### config.mk
export PLATFORM = asap7
export DESIGN_NAME = ins_fetch_flat
export DESIGN_NICKNAME = d
export VERILOG_FILES = /design/src/rtl/ins_fetch_if.sv /design/src/rtl/ins_fetch.sv /design/src/flat_wrapper.sv
export SDC_FILE = /design/constraint.sdc
export NUM_CORES = 1
export LEC_CHECK = 0
export BUFFER_PORTS_ARGS = -buffer_cell BUFx2_ASAP7_75t_R
export CAP_MARGIN = 20
export CORE_ASPECT_RATIO = 0.9
export CORE_MARGIN = 1
export CORE_UTILIZATION = 30
export CORNER = BC
export CTS_CLUSTER_SIZE = 8
export DETAILED_ROUTE_END_ITERATION = 8
export SLEW_MARGIN = 0
export SYNTH_ARGS = -nofsm -noshare
export SYNTH_HDL_FRONTEND = slang
export SYNTH_SLANG_ARGS = --single-unit
### constraint.sdc
# times in ps, capacitances in fF
create_clock -name clk -period 779 [get_ports clk]
set_input_delay 155.8 -clock clk [delete_from_list [all_inputs] [get_ports clk]]
set_output_delay 155.8 -clock clk [all_outputs]
set_load 5 [all_outputs]
### src/rtl/ins_fetch_if.sv
// Fetch-stage bus: control inputs, instruction-memory address/data and the
// IF/ID pipeline register outputs. The slave modport is the fetch unit.
interface ins_fetch_if #(
  parameter int PC_WIDTH          = 32,
  parameter int INSTRUCTION_WIDTH = 32
);
  logic                         start;
  logic                         halt;
  logic                         stall;
  logic                         redirect;
  logic [PC_WIDTH-1:0]          redirect_target;
  logic [PC_WIDTH-1:0]          pc_address;
  logic [INSTRUCTION_WIDTH-1:0] instruction_in;
  logic [INSTRUCTION_WIDTH-1:0] if_id_instruction;
  logic [PC_WIDTH-1:0]          if_id_pc;
  logic                         if_id_valid;
  logic                         running;
  logic                         misaligned;

  modport slave (
    input  start, halt, stall, redirect, redirect_target, instruction_in,
    output pc_address, if_id_instruction, if_id_pc, if_id_valid, running, misaligned
  );

  modport master (
    output start, halt, stall, redirect, redirect_target, instruction_in,
    input  pc_address, if_id_instruction, if_id_pc, if_id_valid, running, misaligned
  );
endinterface

### src/rtl/ins_fetch.sv
// Instruction fetch stage: owns the PC, addresses a combinational instruction
// memory and registers the returned word into the IF/ID pipeline register.
// Optional feature macro: INS_FETCH_MISALIGN_CHECK_EN -- when defined, a
// redirect to a non-word-aligned target halts the stage and sets a sticky
// misaligned flag; when undefined the target's low two bits are cleared.
module ins_fetch #(
  parameter int                           PC_WIDTH          = 32,
  parameter int                           INSTRUCTION_WIDTH = 32,
  parameter logic [PC_WIDTH-1:0]          RESET_PC          = '0,
  parameter logic [INSTRUCTION_WIDTH-1:0] NOP_INSTR         = INSTRUCTION_WIDTH'(32'h0000_0013)
) (
  input logic         clk,
  input logic         rst,
  ins_fetch_if.slave  bus
);

  typedef enum logic [1:0] {
    S_IDLE = 2'd0,
    S_RUN  = 2'd1,
    S_HALT = 2'd2
  } state_t;

  state_t                       r_state, w_state_next;
  logic [PC_WIDTH-1:0]          r_pc, w_pc_next;
  logic [INSTRUCTION_WIDTH-1:0] r_ifid_instr, w_ifid_instr_next;
  logic [PC_WIDTH-1:0]          r_ifid_pc, w_ifid_pc_next;
  logic                         r_ifid_valid, w_ifid_valid_next;
  logic [PC_WIDTH-1:0]          w_pc_plus4;
  logic [PC_WIDTH-1:0]          w_target;

  // Sequential PC increment wraps naturally at 2^PC_WIDTH.
  assign w_pc_plus4 = r_pc + PC_WIDTH'(4);
  // Word-aligned version of the redirect target.
  assign w_target   = bus.redirect_target & ~PC_WIDTH'(3);

`ifdef INS_FETCH_MISALIGN_CHECK_EN
  logic r_misaligned, w_misaligned_next;
  logic w_target_bad;
  assign w_target_bad = |bus.redirect_target[1:0];
`endif

  // State, PC, IF/ID and flag registers with asynchronous reset.
  always_ff @(posedge clk or posedge rst) begin
    if (rst) begin
      r_state      <= S_IDLE;
      r_pc         <= RESET_PC;
      r_ifid_instr <= NOP_INSTR;
      r_ifid_pc    <= RESET_PC;
      r_ifid_valid <= 1'b0;
`ifdef INS_FETCH_MISALIGN_CHECK_EN
      r_misaligned <= 1'b0;
`endif
    end else begin
      r_state      <= w_state_next;
      r_pc         <= w_pc_next;
      r_ifid_instr <= w_ifid_instr_next;
      r_ifid_pc    <= w_ifid_pc_next;
      r_ifid_valid <= w_ifid_valid_next;
`ifdef INS_FETCH_MISALIGN_CHECK_EN
      r_misaligned <= w_misaligned_next;
`endif
    end
  end

  // Next-state and next-register logic; in RUN: redirect > stall > halt > fetch.
  always_comb begin
    w_state_next      = r_state;
    w_pc_next         = r_pc;
    w_ifid_instr_next = r_ifid_instr;
    w_ifid_pc_next    = r_ifid_pc;
    w_ifid_valid_next = r_ifid_valid;
`ifdef INS_FETCH_MISALIGN_CHECK_EN
    w_misaligned_next = r_misaligned;
`endif

    case (r_state)
      S_IDLE: begin
        // Held at the reset image; the start edge itself fetches nothing.
        w_pc_next         = RESET_PC;
        w_ifid_instr_next = NOP_INSTR;
        w_ifid_pc_next    = RESET_PC;
        w_ifid_valid_next = 1'b0;
        if (bus.start) begin
          w_state_next = S_RUN;
        end
      end

      S_RUN: begin
        if (bus.redirect) begin
`ifdef INS_FETCH_MISALIGN_CHECK_EN
          if (w_target_bad) begin
            // Refuse the jump: stop fetching, keep PC, report the fault.
            w_state_next      = S_HALT;
            w_ifid_instr_next = NOP_INSTR;
            w_ifid_valid_next = 1'b0;
            w_misaligned_next = 1'b1;
          end else begin
            w_pc_next         = w_target;
            w_ifid_instr_next = NOP_INSTR;
            w_ifid_valid_next = 1'b0;
          end
`else
          w_pc_next         = w_target;
          w_ifid_instr_next = NOP_INSTR;
          w_ifid_valid_next = 1'b0;
`endif
        end else if (bus.stall) begin
          // Hold everything; defaults already do that.
        end else if (bus.halt) begin
          w_state_next      = S_HALT;
          w_ifid_instr_next = NOP_INSTR;
          w_ifid_valid_next = 1'b0;
        end else begin
          w_ifid_instr_next = bus.instruction_in;
          w_ifid_pc_next    = r_pc;
          w_ifid_valid_next = 1'b1;
          w_pc_next         = w_pc_plus4;
        end
      end

      S_HALT: begin
        // Bubble is already in IF/ID; resume at the held PC.
        if (bus.start) begin
          w_state_next = S_RUN;
        end
      end

      default: begin
        w_state_next = S_IDLE;
      end
    endcase
  end

  assign bus.pc_address        = r_pc;
  assign bus.if_id_instruction = r_ifid_instr;
  assign bus.if_id_pc          = r_ifid_pc;
  assign bus.if_id_valid       = r_ifid_valid;
  assign bus.running           = (r_state == S_RUN);
`ifdef INS_FETCH_MISALIGN_CHECK_EN
  assign bus.misaligned        = r_misaligned;
`else
  assign bus.misaligned        = 1'b0;
`endif

endmodule

### src/flat_wrapper.sv
// flat-port wrapper written by rule: the top's interface ports become plain ports
module ins_fetch_flat 
#(
  parameter int                           PC_WIDTH          = 32,
  parameter int                           INSTRUCTION_WIDTH = 32,
  parameter logic [PC_WIDTH-1:0]          RESET_PC          = '0,
  parameter logic [INSTRUCTION_WIDTH-1:0] NOP_INSTR         = INSTRUCTION_WIDTH'(32'h0000_0013)
)
  (clk, rst, bus_start, bus_halt, bus_stall, bus_redirect, bus_redirect_target, bus_instruction_in, bus_pc_address, bus_if_id_instruction, bus_if_id_pc, bus_if_id_valid, bus_running, bus_misaligned);
  ins_fetch_if #(.PC_WIDTH(PC_WIDTH), .INSTRUCTION_WIDTH(INSTRUCTION_WIDTH)) bus_i ();
  input logic clk;
  input logic rst;
  input wire logic [$bits(bus_i.start)-1:0] bus_start;
  input wire logic [$bits(bus_i.halt)-1:0] bus_halt;
  input wire logic [$bits(bus_i.stall)-1:0] bus_stall;
  input wire logic [$bits(bus_i.redirect)-1:0] bus_redirect;
  input wire logic [$bits(bus_i.redirect_target)-1:0] bus_redirect_target;
  input wire logic [$bits(bus_i.instruction_in)-1:0] bus_instruction_in;
  output wire logic [$bits(bus_i.pc_address)-1:0] bus_pc_address;
  output wire logic [$bits(bus_i.if_id_instruction)-1:0] bus_if_id_instruction;
  output wire logic [$bits(bus_i.if_id_pc)-1:0] bus_if_id_pc;
  output wire logic [$bits(bus_i.if_id_valid)-1:0] bus_if_id_valid;
  output wire logic [$bits(bus_i.running)-1:0] bus_running;
  output wire logic [$bits(bus_i.misaligned)-1:0] bus_misaligned;
  assign bus_i.start = bus_start;
  assign bus_i.halt = bus_halt;
  assign bus_i.stall = bus_stall;
  assign bus_i.redirect = bus_redirect;
  assign bus_i.redirect_target = bus_redirect_target;
  assign bus_i.instruction_in = bus_instruction_in;
  assign bus_pc_address = bus_i.pc_address;
  assign bus_if_id_instruction = bus_i.if_id_instruction;
  assign bus_if_id_pc = bus_i.if_id_pc;
  assign bus_if_id_valid = bus_i.if_id_valid;
  assign bus_running = bus_i.running;
  assign bus_misaligned = bus_i.misaligned;
  ins_fetch #(.PC_WIDTH(PC_WIDTH), .INSTRUCTION_WIDTH(INSTRUCTION_WIDTH), .RESET_PC(RESET_PC), .NOP_INSTR(NOP_INSTR)) u_core (.clk(clk), .rst(rst), .bus(bus_i));
endmodule
### asap7_excerpts/config.mk
# Some lines of asap7/config.mk
# The design's config.mk overrides what is set with ?=.
export DONT_USE_CELLS          = *x1p*_ASAP7* *xp*_ASAP7*
export DONT_USE_CELLS          += SDF* ICG*
export PLACE_DENSITY ?= 0.60
export MIN_ROUTING_LAYER       ?= M2
export MIN_CLK_ROUTING_LAYER   ?= M4
export MAX_ROUTING_LAYER       ?= M7
### asap7_excerpts/tech.lef
# Some lines of asap7/lef/asap7_tech_1x_201209.lef
LAYER M1
  TYPE ROUTING ;
  DIRECTION VERTICAL ;
  PITCH 0.036 ;
  WIDTH 0.018 ;
END M1
LAYER M2
  TYPE ROUTING ;
  DIRECTION HORIZONTAL ;
  WIDTH 0.018 ;
  PITCH 0.045 0.036 ;
END M2
LAYER M3
  TYPE ROUTING ;
  DIRECTION VERTICAL ;
  PITCH 0.036 ;
  WIDTH 0.018 ;
END M3
LAYER M4
  TYPE ROUTING ;
  DIRECTION HORIZONTAL ;
  PITCH 0.048 ;
  WIDTH 0.024 ;
END M4
LAYER M5
  TYPE ROUTING ;
  DIRECTION VERTICAL ;
  PITCH 0.048 ;
  WIDTH 0.024 ;
END M5
LAYER M6
  TYPE ROUTING ;
  DIRECTION HORIZONTAL ;
  PITCH 0.064 ;
  WIDTH 0.032 ;
END M6
LAYER M7
  TYPE ROUTING ;
  DIRECTION VERTICAL ;
  PITCH 0.064 ;
  WIDTH 0.032 ;
  TYPE ROUTING ;
  DIRECTION VERTICAL ;
END M7
# Some lines of asap7/lef/asap7sc7p5t_28_R_1x_220121a.lef
SITE asap7sc7p5t
  CLASS CORE ;
  SIZE 0.054 BY 0.270 ;
END asap7sc7p5t
### asap7_excerpts/setRC.tcl
# Some lines of asap7/setRC.tcl
# kohm/um and fF/um, for estimates until the routed wires are extracted.
set_layer_rc -layer M2 -resistance 4.62311E-02 -capacitance 1.84542E-01
set_layer_rc -layer M3 -resistance 3.63251E-02 -capacitance 1.53955E-01
set_layer_rc -layer M4 -resistance 2.03083E-02 -capacitance 1.89434E-01
set_layer_rc -layer M5 -resistance 1.93005E-02 -capacitance 1.71593E-01
set_layer_rc -layer M6 -resistance 1.18619E-02 -capacitance 1.76146E-01
set_layer_rc -layer M7 -resistance 1.25311E-02 -capacitance 1.47030E-01
set_wire_rc -signal -resistance 3.23151E-02 -capacitance 1.73323E-01
set_wire_rc -clock -resistance 5.13971E-02 -capacitance 1.44549E-01
### asap7_excerpts/cells.lib
/* Parts of the Liberty data used for synthesis and timing (excerpt, values as in the source).
   Cells: for some kinds of gate, the type with the most instances after synthesis of the first run.
   Some cells of the worst setup path after synthesis of the first run are included. Some of that
   path's arcs have their delay table, with only the index points near the path's slews and loads.
   Where several tables fit an arc's edges, the slowest sets its delay; tables that set no delay on
   this path are left out. The other tables are samples, cut to their first index points. Units and
   nominal conditions, the same in each file, are given once. Everything else is left out. */
/* asap7/lib/NLDM/asap7sc7p5t_AO_RVT_FF_nldm_211120.lib.gz */
library (asap7sc7p5t_AO_RVT_FF_nldm_211120) {
  delay_model : table_lookup;
  capacitive_load_unit (1,ff);
  leakage_power_unit : "1pW";
  time_unit : "1ps";
  voltage_unit : "1V";
  nom_temperature : 0;
  nom_voltage : 0.77;
  operating_conditions (PVT_0P77V_0C) {
    process : 1;
    temperature : 0;
    voltage : 0.77;
  }
  lu_table_template (delay_template_7x7_x1) {
    variable_1 : input_net_transition;
    variable_2 : total_output_net_capacitance;
  }
  cell (AO221x2_ASAP7_75t_R) {
    area : 0.16038;
    pin (Y) {
      direction : output;
      function : "(A1 * A2) + (B1 * B2) + (C)";
      timing () {
        related_pin : "B1";
        timing_sense : positive_unate;
        timing_type : combinational;
        when : "(A1 * !A2 * B2 * !C)";
        cell_rise (delay_template_7x7_x1) {
          index_1 ("5, 10");
          index_2 ("1.44, 2.88");
          values ( \
            "20.8933, 23.8446", \
            "22.2951, 25.3573" \
          );
        }
      }
    }
    pin (A1) {
      direction : input;
      capacitance : 0.523944;
      rise_capacitance : 0.516695;
      fall_capacitance : 0.523944;
    }
    pin (A2) {
      direction : input;
      capacitance : 0.489429;
      rise_capacitance : 0.487333;
      fall_capacitance : 0.489429;
    }
    pin (B1) {
      direction : input;
      capacitance : 0.570629;
      rise_capacitance : 0.570541;
      fall_capacitance : 0.570629;
    }
    pin (B2) {
      direction : input;
      capacitance : 0.537131;
      rise_capacitance : 0.537131;
      fall_capacitance : 0.532441;
    }
    pin (C) {
      direction : input;
      capacitance : 0.533998;
      rise_capacitance : 0.526702;
      fall_capacitance : 0.533998;
    }
  }
  cell (AO32x1_ASAP7_75t_R) {
    area : 0.11664;
    leakage_power () {
      value : 81.0493;
    }
    pin (Y) {
      direction : output;
      function : "(A1 * A2 * A3) + (B1 * B2)";
    }
    pin (A1) {
      direction : input;
      capacitance : 0.555933;
      rise_capacitance : 0.551033;
      fall_capacitance : 0.555933;
    }
    pin (A2) {
      direction : input;
      capacitance : 0.469737;
      rise_capacitance : 0.469737;
      fall_capacitance : 0.466388;
    }
    pin (A3) {
      direction : input;
      capacitance : 0.517448;
      rise_capacitance : 0.517448;
      fall_capacitance : 0.513832;
    }
    pin (B1) {
      direction : input;
      capacitance : 0.485909;
      rise_capacitance : 0.485159;
      fall_capacitance : 0.485909;
    }
    pin (B2) {
      direction : input;
      capacitance : 0.443089;
      rise_capacitance : 0.443089;
      fall_capacitance : 0.437955;
    }
  }
}
/* asap7/lib/NLDM/asap7sc7p5t_INVBUF_RVT_FF_nldm_220122.lib.gz */
library (asap7sc7p5t_INVBUF_RVT_FF_nldm_211120) {
  lu_table_template (delay_template_7x7_x1) {
    variable_1 : input_net_transition;
    variable_2 : total_output_net_capacitance;
  }
  cell (BUFx2_ASAP7_75t_R) {
    area : 0.0729;
    leakage_power () {
      value : 86.9786;
    }
    pin (Y) {
      direction : output;
      function : "A";
    }
    pin (A) {
      direction : input;
      capacitance : 0.577042;
      rise_capacitance : 0.577042;
      fall_capacitance : 0.576706;
    }
  }
  cell (BUFx3_ASAP7_75t_R) {
    area : 0.08748;
    pin (Y) {
      direction : output;
      function : "A";
      timing () {
        related_pin : "A";
        timing_sense : positive_unate;
        timing_type : combinational;
        cell_rise (delay_template_7x7_x1) {
          index_1 ("5, 10, 20");
          index_2 ("5.76, 11.52");
          values ( \
            "16.1685, 21.4832", \
            "17.6644, 22.9715", \
            "20.3944, 25.6585" \
          );
        }
      }
    }
    pin (A) {
      direction : input;
      capacitance : 0.693513;
      rise_capacitance : 0.693366;
      fall_capacitance : 0.693513;
    }
  }
  cell (INVx1_ASAP7_75t_R) {
    area : 0.04374;
    leakage_power () {
      value : 32.6162;
    }
    pin (Y) {
      direction : output;
      function : "!A";
    }
    pin (A) {
      direction : input;
      capacitance : 0.683716;
      rise_capacitance : 0.683678;
      fall_capacitance : 0.683716;
    }
  }
}
/* asap7/lib/NLDM/asap7sc7p5t_OA_RVT_FF_nldm_211120.lib.gz */
library (asap7sc7p5t_OA_RVT_FF_nldm_211120) {
  lu_table_template (delay_template_7x7_x1) {
    variable_1 : input_net_transition;
    variable_2 : total_output_net_capacitance;
  }
  cell (OA21x2_ASAP7_75t_R) {
    area : 0.10206;
    pin (Y) {
      direction : output;
      function : "(A1 * B) + (A2 * B)";
      timing () {
        related_pin : "A1";
        timing_sense : positive_unate;
        timing_type : combinational;
        cell_rise (delay_template_7x7_x1) {
          index_1 ("10, 20");
          index_2 ("1.44, 2.88");
          values ( \
            "17.2546, 19.8084", \
            "20.0816, 22.6091" \
          );
        }
      }
    }
    pin (A1) {
      direction : input;
      capacitance : 0.618357;
      rise_capacitance : 0.61012;
      fall_capacitance : 0.618357;
    }
    pin (A2) {
      direction : input;
      capacitance : 0.64849;
      rise_capacitance : 0.64849;
      fall_capacitance : 0.648421;
    }
    pin (B) {
      direction : input;
      capacitance : 0.636321;
      rise_capacitance : 0.636321;
      fall_capacitance : 0.629252;
    }
  }
  cell (OAI22x1_ASAP7_75t_R) {
    area : 0.1458;
    leakage_power () {
      value : 120.078;
    }
    pin (Y) {
      direction : output;
      function : "(!A1 * !A2) + (!B1 * !B2)";
    }
    pin (A1) {
      direction : input;
      capacitance : 1.19764;
      rise_capacitance : 1.18129;
      fall_capacitance : 1.19764;
    }
    pin (A2) {
      direction : input;
      capacitance : 1.33519;
      rise_capacitance : 1.33519;
      fall_capacitance : 1.33423;
    }
    pin (B1) {
      direction : input;
      capacitance : 1.10439;
      rise_capacitance : 1.10301;
      fall_capacitance : 1.10439;
    }
    pin (B2) {
      direction : input;
      capacitance : 1.24926;
      rise_capacitance : 1.24926;
      fall_capacitance : 1.23281;
    }
  }
}
/* asap7/lib/NLDM/asap7sc7p5t_SIMPLE_RVT_FF_nldm_211120.lib.gz */
library (asap7sc7p5t_SIMPLE_RVT_FF_nldm_250407) {
  lu_table_template (delay_template_7x7) {
    variable_1 : input_net_transition;
    variable_2 : total_output_net_capacitance;
  }
  cell (AND2x2_ASAP7_75t_R) {
    area : 0.08748;
    pin (Y) {
      direction : output;
      function : "(A * B)";
      timing () {
        related_pin : "B";
        timing_sense : positive_unate;
        timing_type : combinational;
        cell_rise (delay_template_7x7) {
          index_1 ("10, 20");
          index_2 ("2.88, 5.76, 11.52");
          values ( \
            "18.5079, 22.8394, 30.7643", \
            "21.1732, 25.5252, 33.439" \
          );
        }
      }
    }
    pin (A) {
      direction : input;
      capacitance : 0.565527;
      rise_capacitance : 0.565527;
      fall_capacitance : 0.554236;
    }
    pin (B) {
      direction : input;
      capacitance : 0.577011;
      rise_capacitance : 0.576139;
      fall_capacitance : 0.577011;
    }
  }
  cell (AND3x1_ASAP7_75t_R) {
    area : 0.08748;
    pin (Y) {
      direction : output;
      function : "(A * B * C)";
      timing () {
        related_pin : "B";
        timing_sense : positive_unate;
        timing_type : combinational;
        cell_rise (delay_template_7x7) {
          index_1 ("5, 10, 20");
          index_2 ("0.72, 1.44");
          values ( \
            "16.7725, 19.377", \
            "17.7186, 20.3156", \
            "19.5793, 22.1907" \
          );
        }
      }
    }
    pin (A) {
      direction : input;
      capacitance : 0.653322;
      rise_capacitance : 0.652422;
      fall_capacitance : 0.653322;
    }
    pin (B) {
      direction : input;
      capacitance : 0.612447;
      rise_capacitance : 0.612447;
      fall_capacitance : 0.601276;
    }
    pin (C) {
      direction : input;
      capacitance : 0.645417;
      rise_capacitance : 0.645417;
      fall_capacitance : 0.633478;
    }
  }
  cell (OR2x2_ASAP7_75t_R) {
    area : 0.08748;
    pin (Y) {
      direction : output;
      function : "(A) + (B)";
      timing () {
        related_pin : "B";
        timing_sense : positive_unate;
        timing_type : combinational;
        cell_rise (delay_template_7x7) {
          index_1 ("5, 10");
          index_2 ("1.44, 2.88, 5.76");
          values ( \
            "13.5232, 15.8733, 20.0137", \
            "15.043, 17.3886, 21.5341" \
          );
        }
      }
    }
    pin (A) {
      direction : input;
      capacitance : 0.574119;
      rise_capacitance : 0.561511;
      fall_capacitance : 0.574119;
    }
    pin (B) {
      direction : input;
      capacitance : 0.572042;
      rise_capacitance : 0.572042;
      fall_capacitance : 0.571471;
    }
  }
}
/* asap7/lib/NLDM/asap7sc7p5t_SEQ_RVT_FF_nldm_220123.lib */
library (asap7sc7p5t_SEQ_RVT_FF_nldm_220123) {
  power_lut_template (passive_power_template_7x1) {
    variable_1 : input_transition_time;
  }
  cell (DFFASRHQNx1_ASAP7_75t_R) {
    area : 0.37908;
    leakage_power () {
      value : 190.671;
    }
    pin (QN) {
      direction : output;
      function : "IQN";
    }
    pin (CLK) {
      direction : input;
      capacitance : 0.503152;
      rise_capacitance : 0.503152;
      fall_capacitance : 0.502958;
      internal_power () {
        when : "(!D * !RESETN * !SETN * !QN)";
        rise_power (passive_power_template_7x1) {
          index_1 ("5, 10, 20");
          values ( \
            "0.3345, 0.32966, 0.324972" \
          );
        }
      }
    }
    pin (D) {
      direction : input;
      capacitance : 0.623429;
      rise_capacitance : 0.623429;
      fall_capacitance : 0.620511;
    }
    pin (RESETN) {
      direction : input;
      capacitance : 0.802909;
      rise_capacitance : 0.802909;
      fall_capacitance : 0.800303;
    }
    pin (SETN) {
      direction : input;
      capacitance : 1.16446;
      rise_capacitance : 1.16211;
      fall_capacitance : 1.16446;
    }
    ff (IQN,IQNN) {
      clear : "!SETN";
      clocked_on : "CLK";
      next_state : "!D";
      preset : "!RESETN";
    }
  }
}
# --- After elaboration in Yosys (flattened, before gate mapping) ---
# Index checks and enable logic that the tools add are counted.
totals:
  wordCells: 43
  mem_bits_ro: 0
  inputBits: 70
  latchBits: 0
  mem_count: 0
  ram_bits: 0
  ff_bits: 99
classes:
  n_reduce_logical: 7
  div_mod_pow: 0
  eq_ne: 9
  n_mul: 0
  n_lt_le_gt_ge: 0
  n_addsub: 1
  n_shift: 0
  mux: 21
  n_bitwise: 0
ops:
  columns: ["op", "n"]
  rows:
  - ["two-way mux 32 bit", 9]
  - ["case mux 32 bit (2 select lines)", 3]
  - ["adder 32 x 3 -> 32 bit (second input constant)", 1]
  - ["two-way mux 2 bit", 4]
  - ["inequality test 2 bit (second input constant)", 4]
  - ["AND reduction 4 bit", 2]
  - ["inequality test 3 bit (second input constant)", 2]
  - ["case mux 2 bit (2 select lines)", 1]
  - ["two-way mux 1 bit", 3]
  - ["AND reduction 3 bit", 1]
  - ["== test 2 x 1 -> 1 bit (second input constant)", 1]
  - ["== test 2 bit (second input constant)", 1]
  - ["zero test 2 bit", 1]
  - ["inequality test 2 x 1 -> 1 bit (second input constant)", 1]
  - ["case mux 1 bit (2 select lines)", 1]
  - ["AND reduction 2 bit", 1]
  - ["nonzero test 2 bit", 1]
  - ["OR reduction 2 bit", 1]

# --- Longest topological paths before layout ---
# Gate-level depths: netlist of the first run.
logic_depth:
  word_depth: 5
  depth_mapped: 8
  ltp_nobuf: 5

# --- Worst setup path before layout of the first run ---
# Ideal clock, no wire load.
synth_path:
  kind: "input to register"
  startpoint: "in bus_redirect"
  endpoint: "reg u_core.r_pc[30] (netlist: u_core.bus.pc_address[30])"
  required_time_ps: 764.2
  setup_slack_ps: 482.2
  n_path_buf: 2
  t_arrival_ps: 282.0
  path_stages: 7
  cell_sequence: "OR2x2 -> OA21x2 -> BUFx3 -> AND2x2 -> BUFx3 -> AND3x1 -> AO221x2"
synth_via:
  elab_chain_cells: 2
  word_cells_on_any_way: 5
synth_rtl:
  columns: ["item", "line", "text"]
  rows:
  - ["start, declared", "flat_wrapper.sv:16", "input wire logic [$bits(bus_i.redirect)-1:0] bus_redirect;"]
  - ["inequality test 3 bit (no line) or two-way mux 32 bit (tied branches)", null, null]
  - ["AND reduction 3 bit (no line) or case mux 32 bit (2 select lines) (tied branches)", null, null]
  - ["end signal, assigned", "ins_fetch.sv:55", "r_pc <= w_pc_next;"]
  - ["end, declared", "ins_fetch.sv:24", "logic [PC_WIDTH-1:0] r_pc, w_pc_next;"]
# Several ways; a longest one is shown, not always the timed one.
# A chain may end at the register's enable or synchronous reset.

# --- Worst setup path after layout of the first run ---
layout_path:
  startpoint: "in bus_redirect"
  endpoint: "reg u_core.r_ifid_pc[16] (netlist: u_core.bus.if_id_pc[16])"
layout_via:
  elab_chain_cells: 2
layout_rtl:
  columns: ["item", "line", "text"]
  rows:
  - ["inequality test 2 bit (no line)", null, null]
  - ["AND reduction 4 bit (no line)", null, null]
  - ["end signal, assigned", "ins_fetch.sv:57", "r_ifid_pc <= w_ifid_pc_next;"]
  - ["end, declared", "ins_fetch.sv:26", "logic [PC_WIDTH-1:0] r_ifid_pc, w_ifid_pc_next;"]
# No other way between the ends.

# --- The excerpt's cells in the synthesized netlist of the first run ---
synth_cells_by_type:
  columns: ["cell_type", "n", "area_um2"]
  rows:
  - ["INVx1", 104, 4.549]
  - ["DFFASRHQNx1", 95, 36.013]
  - ["AO32x1", 56, 6.532]
  - ["BUFx2", 33, 2.406]
  - ["OAI22x1", 32, 4.666]
  - ["AND2x2", 12, 1.050]
  - ["AND3x1", 12, 1.050]
  - ["OA21x2", 7, 0.714]
  - ["BUFx3", 3, 0.262]
  - ["OR2x2", 2, 0.175]
  - ["AO221x2", 1, 0.160]
  - ["other types (28)", 130, 13.516]
  - ["total", 487, 71.092]

# --- Slew, load and delay along the worst setup path after synthesis of the first run ---
# Ideal clock, no wire load.
synth_path_start:
  kind: "input to register"
  port_arrival_ps: 155.8
synth_arcs:
  columns: ["cell_type", "pins", "edge_in_out", "input_slew_ps", "load_fF", "arc_delay_ps"]
  rows:
  - ["OR2x2", "B -> Y", "rise -> rise", 0.0, 2.93, 14.4]
  - ["OA21x2", "A1 -> Y", "rise -> rise", 12.5, 0.69, 16.6]
  - ["BUFx3", "A -> Y", "rise -> rise", 6.7, 6.20, 17.1]
  - ["AND2x2", "B -> Y", "rise -> rise", 15.5, 3.39, 20.7]
  - ["BUFx3", "A -> Y", "rise -> rise", 14.4, 5.88, 19.0]
  - ["AND3x1", "B -> Y", "rise -> rise", 15.0, 0.57, 18.1]
  - ["AO221x2", "B1 -> Y", "rise -> rise", 8.7, 0.62, 20.2]
synth_path_end:
  t_arrival_ps: 282.0
  required_time_ps: 764.2
  setup_slack_ps: 482.2

==> impl_results.md, run 1 <==
* Run status: complete, no violations
* Setup repair after global routing missed its margin: no
* Relative area change from synthesis to final layout at 24.9%
* Starting utilization of the core area at 30.7%
* Number of cell rows at 53
* IO Port Bufs at 161
* Post-Syn Area per Cell at 0.146 µm²
* Cells resized by post-CTS repair at 0
* Most used cells in the layout excluding fill and tap cells: 161 x BUFx2_ASAP7_75t_R, 103 x INVx1_ASAP7_75t_R, 95 x DFFASRHQNx1_ASAP7_75t_R, 95 x TIEHIx1_ASAP7_75t_R, 56 x AO32x1_ASAP7_75t_R
* Gr usage total at 7.62%
* Adder-cell share of the synthesized area at 0%
* Number of H-tree branching levels at 3
* CTS Root Cell: BUFx4_ASAP7_75t_R
* Combinational family with the most area after synthesis: compound AO/OA/AOI/OAI gates
* Gpl congestion at 0.541
* Final Max Slew Viols at 0
* Global-route wire length before repair at 2890 µm
* Crit path kind: in -> reg
* DP HPWL at 1330 µm
* Post-CTS Setup Inserts at 0
* Worst-case clock buffer depth at 2
* Post-synthesis simple-gate area fraction at 13.4%
* DRC violation count after routing at 0
* Max cap viols at 0
* Most common library cell in the layout ignoring fill and taps: BUFx2_ASAP7_75t_R
* Worst vdd rail ir drop at 2.19 mV
* WHS at 38.9 ps
* HP Class: reg -> reg
* Final critical-path share of the clock period at 60.7%
* Count of synthesis-stage warnings from yosys at 1
* Req. time, crit path at 822 ps
* Final Total Pwr at 0.737 mW
* Worst setup SP type: input port
* Data arrival at the endpoint of the critical path at 515 ps
* Proportion of synthesized chip area in sequential cells at 50.7%
* Via count of the first global-routing pass at 5,158
* Number of nets still failing antenna checks after routing at 0
* Leakage power of the design at 37.1 nW
* Pin count of the biggest net entering global routing at 56
* Number of distinct standard cells referenced by the synthesized netlist at 39
* Total die area at 303 µm²
* Flops & latches, synth at 95
* Slew at the pin closest to its max-slew limit at 196 ps
* Total congestion overflow at 0
* Fin Setup TNS at 0 ps
* Core region area at 232 µm²
* Floorplan die width at 18.2 µm
* Number of fill cells in the layout at 1,224
* Compound-Gate Fraction of Synth Area at 24.3%
* Count of routing violations after the opening detailed-route iteration at 199
* Number of endpoints failing setup at the final stage at 0
* Routed wl M3 at 851 µm
* Endpoint class of the critical path: flip-flop
* Cell Pwr Density at 8300 mW/mm²
* Synthesized instance count at 487
* Via/cell ratio at 7.07
* Total number of clock tree sinks at 95
* Number of buffers added to fix hold violations after cts at 0
* Period minus WS final at 473 ps
* Highest routed metal layer: M5
* Clock buffers created by TritonCTS at 9
* Worst-path clk slew at 20 ps
* # diodes at 0
* Later-pin clock latency in the skew report at 50 ps
* Highest attainable clock frequency at 2.12 GHz
* Final worst clock skew at 3.91 ps
* TritonCTS clock tree: built
* Synthesized-area fraction occupied by xor and xnor cells at 0%
* Worst slew margin relative to its limit at 38.9%
* Die outline height at 16.6 µm
* Synthesized area at 71.1 µm²
* Wire length after detailed routing at 1940 µm
* Via count at 5,850
* Number of iterations in the first detailed-routing pass at 4
* Routed length on M2 at 754 µm
* Amount of wire on M4 after detailed routing at 249 µm
* Number of top-level pins at 169
* Top fanout value on the critical path at 52
* Fraction of final layout cells sized beyond drive strength 1 at 29.9%
* Post-detailed-route wirelength per cell at 2.35 µm
* Final hold violation count at 0
* Net count, final at 787
-- cells by family after synthesis --
group,after synthesis
other,2
flip-flops,95
buffers and inverters,147
AO/OA/AOI/OAI,145
AND/OR/NAND/NOR,98
-- worst paths after layout --
| path | start | endpoint | slack [ps] | cells past startpoint |
|---|---|---|---|---|
| worst max-delay path | bus_redirect | u_core.bus.if_id_pc[16] | 306 | 6 |
| worst min-delay path | u_core.bus.if_id_pc[12] | u_core.bus.if_id_pc[12] | 39 | 1 |
| worst max register to register | u_core.r_state[0] | u_core.bus.if_id_pc[16] | 481 | 5 |
| worst min register to register | u_core.bus.if_id_pc[12] | u_core.bus.if_id_pc[12] | 39 | 1 |
| max in group asynchronous | rst | u_core.bus.if_id_instruction[4] | 509 | 3 |
| min in group asynchronous | rst | u_core.bus.if_id_instruction[29] | 132 | 2 |
-- power breakdown --
part           switching [mW]  internal [mW]
Sequential             0.0573          0.209
Clock                  0.0653         0.0590
Combinational           0.224          0.122
Total                   0.347          0.390
-- layout make-up --
| cell class | count | area, µm² | area share [%] |
|---|---|---|---|
| multi-input combinational | 243 | 26.8 | 30.2 |
| tie | 100 | 4.37 | 4.92 |
| sequential | 95 | 36.0 | 40.5 |
| clock buffer | 13 | 1.74 | 1.95 |
| timing repair buffer | 163 | 11.9 | 13.4 |
| inverter | 105 | 4.62 | 5.20 |
| tap | 106 | 3.09 | 3.48 |
| clock inverter | 3 | 0.262 | 0.295 |
-- cells in the mapped netlist --
cell type | instances | area (µm²)
INVx1_ASAP7_75t_R | 104 | 4.55
DFFASRHQNx1_ASAP7_75t_R | 95 | 36.0
AO32x1_ASAP7_75t_R | 56 | 6.53
BUFx2_ASAP7_75t_R | 33 | 2.41
OAI22x1_ASAP7_75t_R | 32 | 4.67
AO21x1_ASAP7_75t_R | 31 | 2.71
OR3x1_ASAP7_75t_R | 19 | 1.66
AND2x2_ASAP7_75t_R | 12 | 1.05
AND3x1_ASAP7_75t_R | 12 | 1.05
OR4x1_ASAP7_75t_R | 11 | 1.12
NAND2x1_ASAP7_75t_R | 10 | 0.875
NOR2x1_ASAP7_75t_R | 8 | 0.700
OA21x2_ASAP7_75t_R | 7 | 0.714
AND5x1_ASAP7_75t_R | 6 | 0.700
AND4x1_ASAP7_75t_R | 5 | 0.510
AO22x1_ASAP7_75t_R | 5 | 0.656
OAI21x1_ASAP7_75t_R | 5 | 0.583
OR5x1_ASAP7_75t_R | 5 | 0.583
OA211x2_ASAP7_75t_R | 4 | 0.467
BUFx3_ASAP7_75t_R | 3 | 0.262
AO211x2_ASAP7_75t_R | 2 | 0.467
BUFx4f_ASAP7_75t_R | 2 | 0.233
BUFx6f_ASAP7_75t_R | 2 | 0.292
NOR3x1_ASAP7_75t_R | 2 | 0.321
OR2x2_ASAP7_75t_R | 2 | 0.175
AO221x1_ASAP7_75t_R | 1 | 0.146
AO221x2_ASAP7_75t_R | 1 | 0.160
AO222x2_ASAP7_75t_R | 1 | 0.175
BUFx12f_ASAP7_75t_R | 1 | 0.262
BUFx5_ASAP7_75t_R | 1 | 0.117
INVx2_ASAP7_75t_R | 1 | 0.0583
NOR2x2_ASAP7_75t_R | 1 | 0.146
OR2x4_ASAP7_75t_R | 1 | 0.117
OR2x6_ASAP7_75t_R | 1 | 0.175
OR3x2_ASAP7_75t_R | 1 | 0.102
OR3x4_ASAP7_75t_R | 1 | 0.131
OR4x2_ASAP7_75t_R | 1 | 0.117
TIEHIx1_ASAP7_75t_R | 1 | 0.0437
TIELOx1_ASAP7_75t_R | 1 | 0.0437
-- registers in the layout (all words and copies together) (netlist names) --
register / cells
u_core.bus.if_id_valid: 1
u_core.bus.if_id_pc: 30
u_core.bus.if_id_instruction: 32
u_core.bus.pc_address: 30
u_core.r_state: 2
-- critical path, stage by stage --
cell and delay (ps):
BUFx2_ASAP7_75t_R 40, INVx2_ASAP7_75t_R 69, AND3x1_ASAP7_75t_R 59, NAND2x1_ASAP7_75t_R 104, BUFx3_ASAP7_75t_R 50, OAI22x1_ASAP7_75t_R 15
-- routing by layer --
metal	vias to the layer above	global-route usage (%)
M7	-	0
M6	0	0
M5	0	2.58
M4	102	2.95
M3	447	13.1
M2	3217	19.3
M1	2084	-
-- stage by stage --
| step | setup WS (ps) | cell area [µm²] | util, % | instances |
|---|---|---|---|---|
| after floorplan | 372 | 75.4 | - | 585 |
| after global placement | 257 | 86.8 | 37.5 | 812 |
| after detailed placement | 257 | 86.8 | 37.5 | 812 |
| after CTS | 308 | 88.8 | 38.3 | 828 |
| after global routing | 294 | 88.8 | 38.3 | 828 |
| final | 306 | 88.8 | 38.3 | 828 |
(Power assumes the default switching activity.)
==> run 2, diff against run 1 <==
clock period = 390 ps   (was 779 ps; I/O delays follow)
==> run 2 against run 1 <==
Utilization grew 0.14 points; non-clock buffer count is 5 higher; clock power is 85% higher; critical path depth down 3; design area is 0.38% higher; first-iteration DRC count shrank 32%; largest power group unchanged.
==> impl_results.md, run 2 (synthesis gave the netlist of run 1 again) <==
* Post-CTS Setup Inserts at 0 (unchanged)
* Gr usage total at 7.55% (-0.073 points)
* Worst setup SP type: flip-flop
* Total die area at 303 µm² (unchanged)
* Floorplan die width at 18.2 µm (unchanged)
* Pin count of the biggest net entering global routing at 58 (+3.6%)
* Highest routed metal layer: M5
* Startpoint of the most critical register-to-register path: u_core.bus.pc_address[2]
* Largest stage delay on the critical path at 53 ps (-51 ps)
* Routed length on M2 at 775 µm (+2.8%)
* Wire length after detailed routing at 1930 µm (-0.88%)
* Max cap viols at 0 (unchanged)
* Cells resized by post-CTS repair at 0 (unchanged)
* Worst slew margin relative to its limit at 48.3% (+9.4 points)
* Number of cell rows at 53 (unchanged)
* Number of flip-flops under the largest register name at 32 (unchanged)
* Number of endpoints failing setup at the final stage at 0 (unchanged)
* Endpoint class of the critical path: primary output
* Worst-case reg-to-reg path depth at 5 (unchanged)
* Run status: complete, no violations
* Post-detailed-route wirelength per cell at 2.31 µm (-1.5%)
* Number of fill cells in the layout at 1,221 (-0.25%)
* Part of the total power dissipated in sequential elements at 36.6% (+0.4 points)
* Final critical-path share of the clock period at 68.5%
* Total stage count of the critical path at 3 (-3)
* Cell Pwr Density at 16,300 mW/mm² (+97%)
* Period minus WS final at 267 ps
* Net count, final at 792 (+0.64%)
* Via count of the first global-routing pass at 5,292 (+2.6%)
* WHS at 39.0 ps (+0.0698 ps)
* Setup repair after global routing missed its margin: no
* Top fanout value on the critical path at 15 (-71%)
* Fraction of final layout cells sized beyond drive strength 1 at 30.4% (+0.48 points)
* HP Class: reg -> reg
* Library cell contributing the largest single delay on the critical path: DFFASRHQNx1_ASAP7_75t_R
* Count of routing violations after the opening detailed-route iteration at 136 (-32%)
* Final worst clock skew at 3.92 ps (+0.00650 ps)
* Amount of wire on M4 after detailed routing at 210 µm (-16%)
* Total number of clock tree sinks at 95 (unchanged)
* Most used cells in the layout excluding fill and tap cells: 162 x BUFx2_ASAP7_75t_R, 103 x INVx1_ASAP7_75t_R, 95 x DFFASRHQNx1_ASAP7_75t_R, 95 x TIEHIx1_ASAP7_75t_R, 56 x AO32x1_ASAP7_75t_R
* DRC violation count after routing at 0 (unchanged)
* Routed wl M3 at 849 µm (-0.24%)
* Final Max Slew Viols at 0 (unchanged)
* Top delay family on crit path: flip-flops
* Post-route design area at 89.2 µm² (+0.38%)
* Fin Setup TNS at 0 ps (unchanged)
* Net Sw Power at 0.693 mW (+100%)
* Area of the multi-input gates at 26.8 µm² (unchanged)
* Starting utilization of the core area at 30.7% (unchanged)
* Clk network pwr share at 15.8% (-1.1 points)
* Cells on Worst Hold Path at 1 (unchanged)
* Number of H-tree branching levels at 3 (unchanged)
* CTS Root Cell: BUFx4_ASAP7_75t_R
* Worst path cell trace: INVx1, AND2x2, BUFx2
* Die outline height at 16.6 µm (unchanged)
* Leakage power of the design at 37.5 nW (+0.95%)
* Core region area at 232 µm² (unchanged)
* Footprint of the flip-flops and latches at 36.0 µm² (unchanged)
* Relative contribution of combinational cells to total power at 47.7% (+0.7 points)
* DP HPWL at 1360 µm (+2.3%)
* Worst vdd rail ir drop at 4.09 mV (+87%)
* Number of top-level pins at 169 (unchanged)
* Post-placement cell area at 87.4 µm² (+0.64%)
* Crit path kind: reg -> out
* Number of buffers added to fix hold violations after cts at 0 (unchanged)
* Endpoint of the worst register-to-register path: u_core.bus.pc_address[27]
* Worst-case clock buffer depth at 2 (unchanged)
* Internal cell power at 0.762 mW (+95%)
* Final hold violation count at 0 (unchanged)
* Data arrival at the endpoint of the critical path at 189 ps (-326 ps)
* Global-route wire length before repair at 2880 µm (-0.38%)
* Worst-case register-to-register setup slack at 143 ps (-338 ps)
* Highest attainable clock frequency at 3.75 GHz
* Clock buffers created by TritonCTS at 9 (unchanged)
* Relative area change from synthesis to final layout at 25.4%
* Most common library cell in the layout ignoring fill and taps: BUFx2_ASAP7_75t_R
* Via/cell ratio at 7.12 (+0.74%)
* Total congestion overflow at 0 (unchanged)
* Via count at 5,929 (+1.4%)
* TritonCTS clock tree: built
* IO Port Bufs at 161 (unchanged)
* Slew at the pin closest to its max-slew limit at 165 ps (-30.1 ps)
* Req. time, crit path at 312 ps (-510 ps)
* Fraction of power spent switching nets at 47.6% (+0.53 points)
* Worst-path clk slew at 22 ps (+2 ps)
* Hold Startpoint: u_core.bus.if_id_pc[29]
* # diodes at 0 (unchanged)
* Number of iterations in the first detailed-routing pass at 3 (-1)
* Number of nets still failing antenna checks after routing at 0 (unchanged)
* Gpl congestion at 0.545 (+0.65%)
* Sum of buffers and inverters on the critical path at 2 (-1)
* Hold Path Sink: u_core.bus.if_id_pc[29]
* Later-pin clock latency in the skew report at 50 ps (about the same)
==> run 2: routing by layer <==
metal	global-route usage (%)	vias up
M1	-	2094
M2	18.3	3324
M5	2.74	0
M3	13.5	408
M7	0	-
M6	0	0
M4	2.87	103
==> run 2: metrics by stage <==
| stage | utilization, % | worst slack [ps] | cells | total power [mW] |
|---|---|---|---|---|
| final | 38.5 | 123 | 833 | 1.46 |
| after global routing | 38.5 | 116 | 833 | 1.51 |
| after CTS | 38.5 | 123 | 833 | 1.46 |
| after detailed placement | 37.7 | 98.1 | 817 | 1.24 |
| after global placement | 37.7 | 100 | 817 | 1.24 |
| after floorplan | - | 61.1 | 585 | 1.07 |
==> run 2: power groups by stage <==
stage | logic (mW) | clock network [mW] | registers, mW
after floorplan | 0.552 | 0 | 0.515
after global placement | 0.694 | 0 | 0.542
after detailed placement | 0.697 | 0 | 0.540
after CTS | 0.698 | 0.233 | 0.532
after global routing | 0.723 | 0.244 | 0.539
final | 0.693 | 0.229 | 0.532
==> run 2: worst max-delay path by stage <==
stage,slack (ps),startpoint,end
4_1_cts,123,u_core.r_state[1],bus_running
3_5_place_dp,98,bus_redirect,u_core.bus.if_id_pc[19]
5_1_grt,116,u_core.r_state[0],bus_running
6_report,123,u_core.r_state[0],bus_running
3_3_place_gp,100,bus_redirect,u_core.bus.if_id_pc[22]
2_1_floorplan,61,rst,u_core.bus.if_id_instruction[0]
==> run 2: layout make-up <==
cell class	instances	share of cell area, %
sequential	95	40.4
timing repair buffer	168	14.0
tie	100	4.91
clock inverter	4	0.360
tap	106	3.47
multi-input combinational	243	30.1
clock buffer	12	1.64
inverter	105	5.18
==> run 3, diff against run 2 <==
clock period = 240 ps   (was 390 ps; I/O delays follow)
==> run 3 against run 2 <==
Combinational power grew 83%; largest cell class unchanged; worst hold slack lost 31 ps; utilization grew 1.1 points; global-route usage grew 0.14 points.
==> impl_results.md, run 3 (synthesis gave the netlist of run 1 again) <==
* Fin Setup TNS at 0 ps (unchanged)
* Gpl congestion at 0.551 (+1.2%)
* Leakage power of the design at 40.5 nW (+8.2%)
* Core region area at 232 µm² (unchanged)
* Die outline height at 16.6 µm (unchanged)
* Fraction of final layout cells sized beyond drive strength 1 at 33.2% (+2.8 points)
* Area of the multi-input gates at 26.9 µm² (+0.22%)
* Relative area change from synthesis to final layout at 29.1%
* DRC violation count after routing at 0 (unchanged)
* Worst-path clk slew at 21 ps (about the same)
* Data arrival at the endpoint of the critical path at 181 ps (-8 ps)
* Top fanout value on the critical path at 15 (unchanged)
* Total die area at 303 µm² (unchanged)
* Total congestion overflow at 0 (unchanged)
* HP Class: in -> async
* Final worst clock skew at 3.73 ps (-0.186 ps)
* Req. time, crit path at 192 ps (-120 ps)
* Number of endpoints failing setup at the final stage at 0 (unchanged)
* Net count, final at 823 (+3.9%)
* TritonCTS clock tree: built
* Number of top-level pins at 169 (unchanged)
* Post-CTS Setup Inserts at 0 (unchanged)
* Total number of clock tree sinks at 95 (unchanged)
* Via/cell ratio at 6.84 (-3.9%)
* Number of cells in the design after placement at 848 (+3.8%)
* Number of H-tree branching levels at 3 (unchanged)
* Worst-case clock buffer depth at 2 (unchanged)
* Number of cell rows at 53 (unchanged)
* Global-route wire length before repair at 2920 µm (+1.4%)
* Number of nets still failing antenna checks after routing at 0 (unchanged)
* # diodes at 0 (unchanged)
* Footprint of the flip-flops and latches at 36.0 µm² (unchanged)
* Worst vdd rail ir drop at 9.22 mV (+130%)
* Later-pin clock latency in the skew report at 50 ps (about the same)
* Clock buffers created by TritonCTS at 9 (unchanged)
* Count of routing violations after the opening detailed-route iteration at 208 (+53%)
* Most used cells in the layout excluding fill and tap cells: 161 x BUFx2_ASAP7_75t_R, 103 x INVx1_ASAP7_75t_R, 95 x DFFASRHQNx1_ASAP7_75t_R, 95 x TIEHIx1_ASAP7_75t_R, 56 x AO32x1_ASAP7_75t_R
* Worst setup SP type: flip-flop
* Final Max Slew Viols at 0 (unchanged)
* Number of fill cells in the layout at 1,178 (-3.5%)
* Wire length after detailed routing at 1950 µm (+1.3%)
* Run status: complete, no violations
* Post-detailed-route wirelength per cell at 2.26 µm (-2.2%)
* Slew at the pin closest to its max-slew limit at 106 ps (-59.8 ps)
* IO Port Bufs at 161 (unchanged)
* Starting utilization of the core area at 30.7% (unchanged)
* Via count at 5,905 (-0.40%)
* Endpoint class of the critical path: primary output
* Number of iterations in the first detailed-routing pass at 4 (+1)
* Pin count of the biggest net entering global routing at 64 (+10%)
* Number of flip-flops under the largest register name at 32 (unchanged)
* Max cap viols at 0 (unchanged)
* Worst slew margin relative to its limit at 67.0% (+19 points)
* Final hold violation count at 0 (unchanged)
* Setup repair after global routing missed its margin: no
* Via count of the first global-routing pass at 5,378 (+1.6%)
* Crit path kind: reg -> out
* Final non-filler cell total at 863 (+3.6%)
* CTS Root Cell: BUFx4_ASAP7_75t_R
* Gr usage total at 7.68% (+0.14 points)
* Final Total Pwr at 2.42 mW (+66%)
* Period minus WS final at 229 ps
* Floorplan die width at 18.2 µm (unchanged)
* Most common library cell in the layout ignoring fill and taps: BUFx2_ASAP7_75t_R
* Final critical-path share of the clock period at 95.5%
* Highest attainable clock frequency at 4.36 GHz
* Cell Pwr Density at 26,300 mW/mm² (+61%)
* DP HPWL at 1450 µm (+6.2%)
run 3: changes by cell type in the layout (fill, tap and decap cells not counted), sizes merged:
| cell | before | now |
|---|---|---|
| BUF | 180 | 209 |
| INV | 109 | 110 |
run 3: power breakdown:
group / switching [mW] / internal [mW] / total (mW)
clock: 0.207 / 0.130 / 0.337
combinational: 0.798 / 0.470 / 1.27
sequential: 0.134 / 0.679 / 0.814
run 3: layout make-up:
type / instances / area share [%]
clock buffer: 10 / 1.25
clock inverter: 5 / 0.429
tie: 100 / 4.76
tap: 106 / 3.37
inverter: 105 / 5.03
multi-input combinational: 243 / 29.3
timing repair buffer: 199 / 16.7
sequential: 95 / 39.2
run 3: repair_timing:
action                                  CTS  global route
hold endpoints to repair                  0             0
endpoints found under the setup margin    0             1
resized for setup                         0             1
hold buffers                              0             0
run 3: critical path: stages, from the launching register on:
cell and delay (ps):
DFFASRHQNx1_ASAP7_75t_R 54, INVx1_ASAP7_75t_R 24, AND2x4_ASAP7_75t_R 27, BUFx2_ASAP7_75t_R 24
run 3: path summary, 6_finish.rpt:
kind	to	startpoint	depth (start not counted)	slack, ps
setup / recovery	bus_running	u_core.r_state[0]	3	11
hold / removal	u_core.bus.if_id_instruction[2]	rst	2	8
setup reg to reg	u_core.bus.pc_address[30]	u_core.bus.pc_address[9]	5	21
hold reg to reg	u_core.bus.if_id_pc[27]	u_core.bus.if_id_pc[27]	1	39
max in group asynchronous	u_core.bus.if_id_pc[24]	rst	3	158
min in group clk	u_core.bus.if_id_instruction[0]	bus_instruction_in[0]	2	10
run 3: routing by layer:
layer | up-vias | GRT usage, % | wire length, µm
M7 | - | 0 | 0
M6 | 0 | 0 | 0
M5 | 0 | 2.30 | 84
M4 | 103 | 3.70 | 256
M3 | 460 | 13.3 | 862
M2 | 3187 | 18.9 | 746
M1 | 2155 | - | -
run 3: through the flow:
step                utilization [%]  cell area, µm²  hold WS, ps  setup slack [ps]
finish                         39.6            91.8         8.45              10.8
global route                   39.6            91.8         5.37              2.87
CTS                            39.6            91.8         6.29             0.947
detailed placement             38.9            90.2         38.4              26.1
global placement               38.9            90.2         38.8              27.5
floorplan                         -            75.4         37.4              15.3
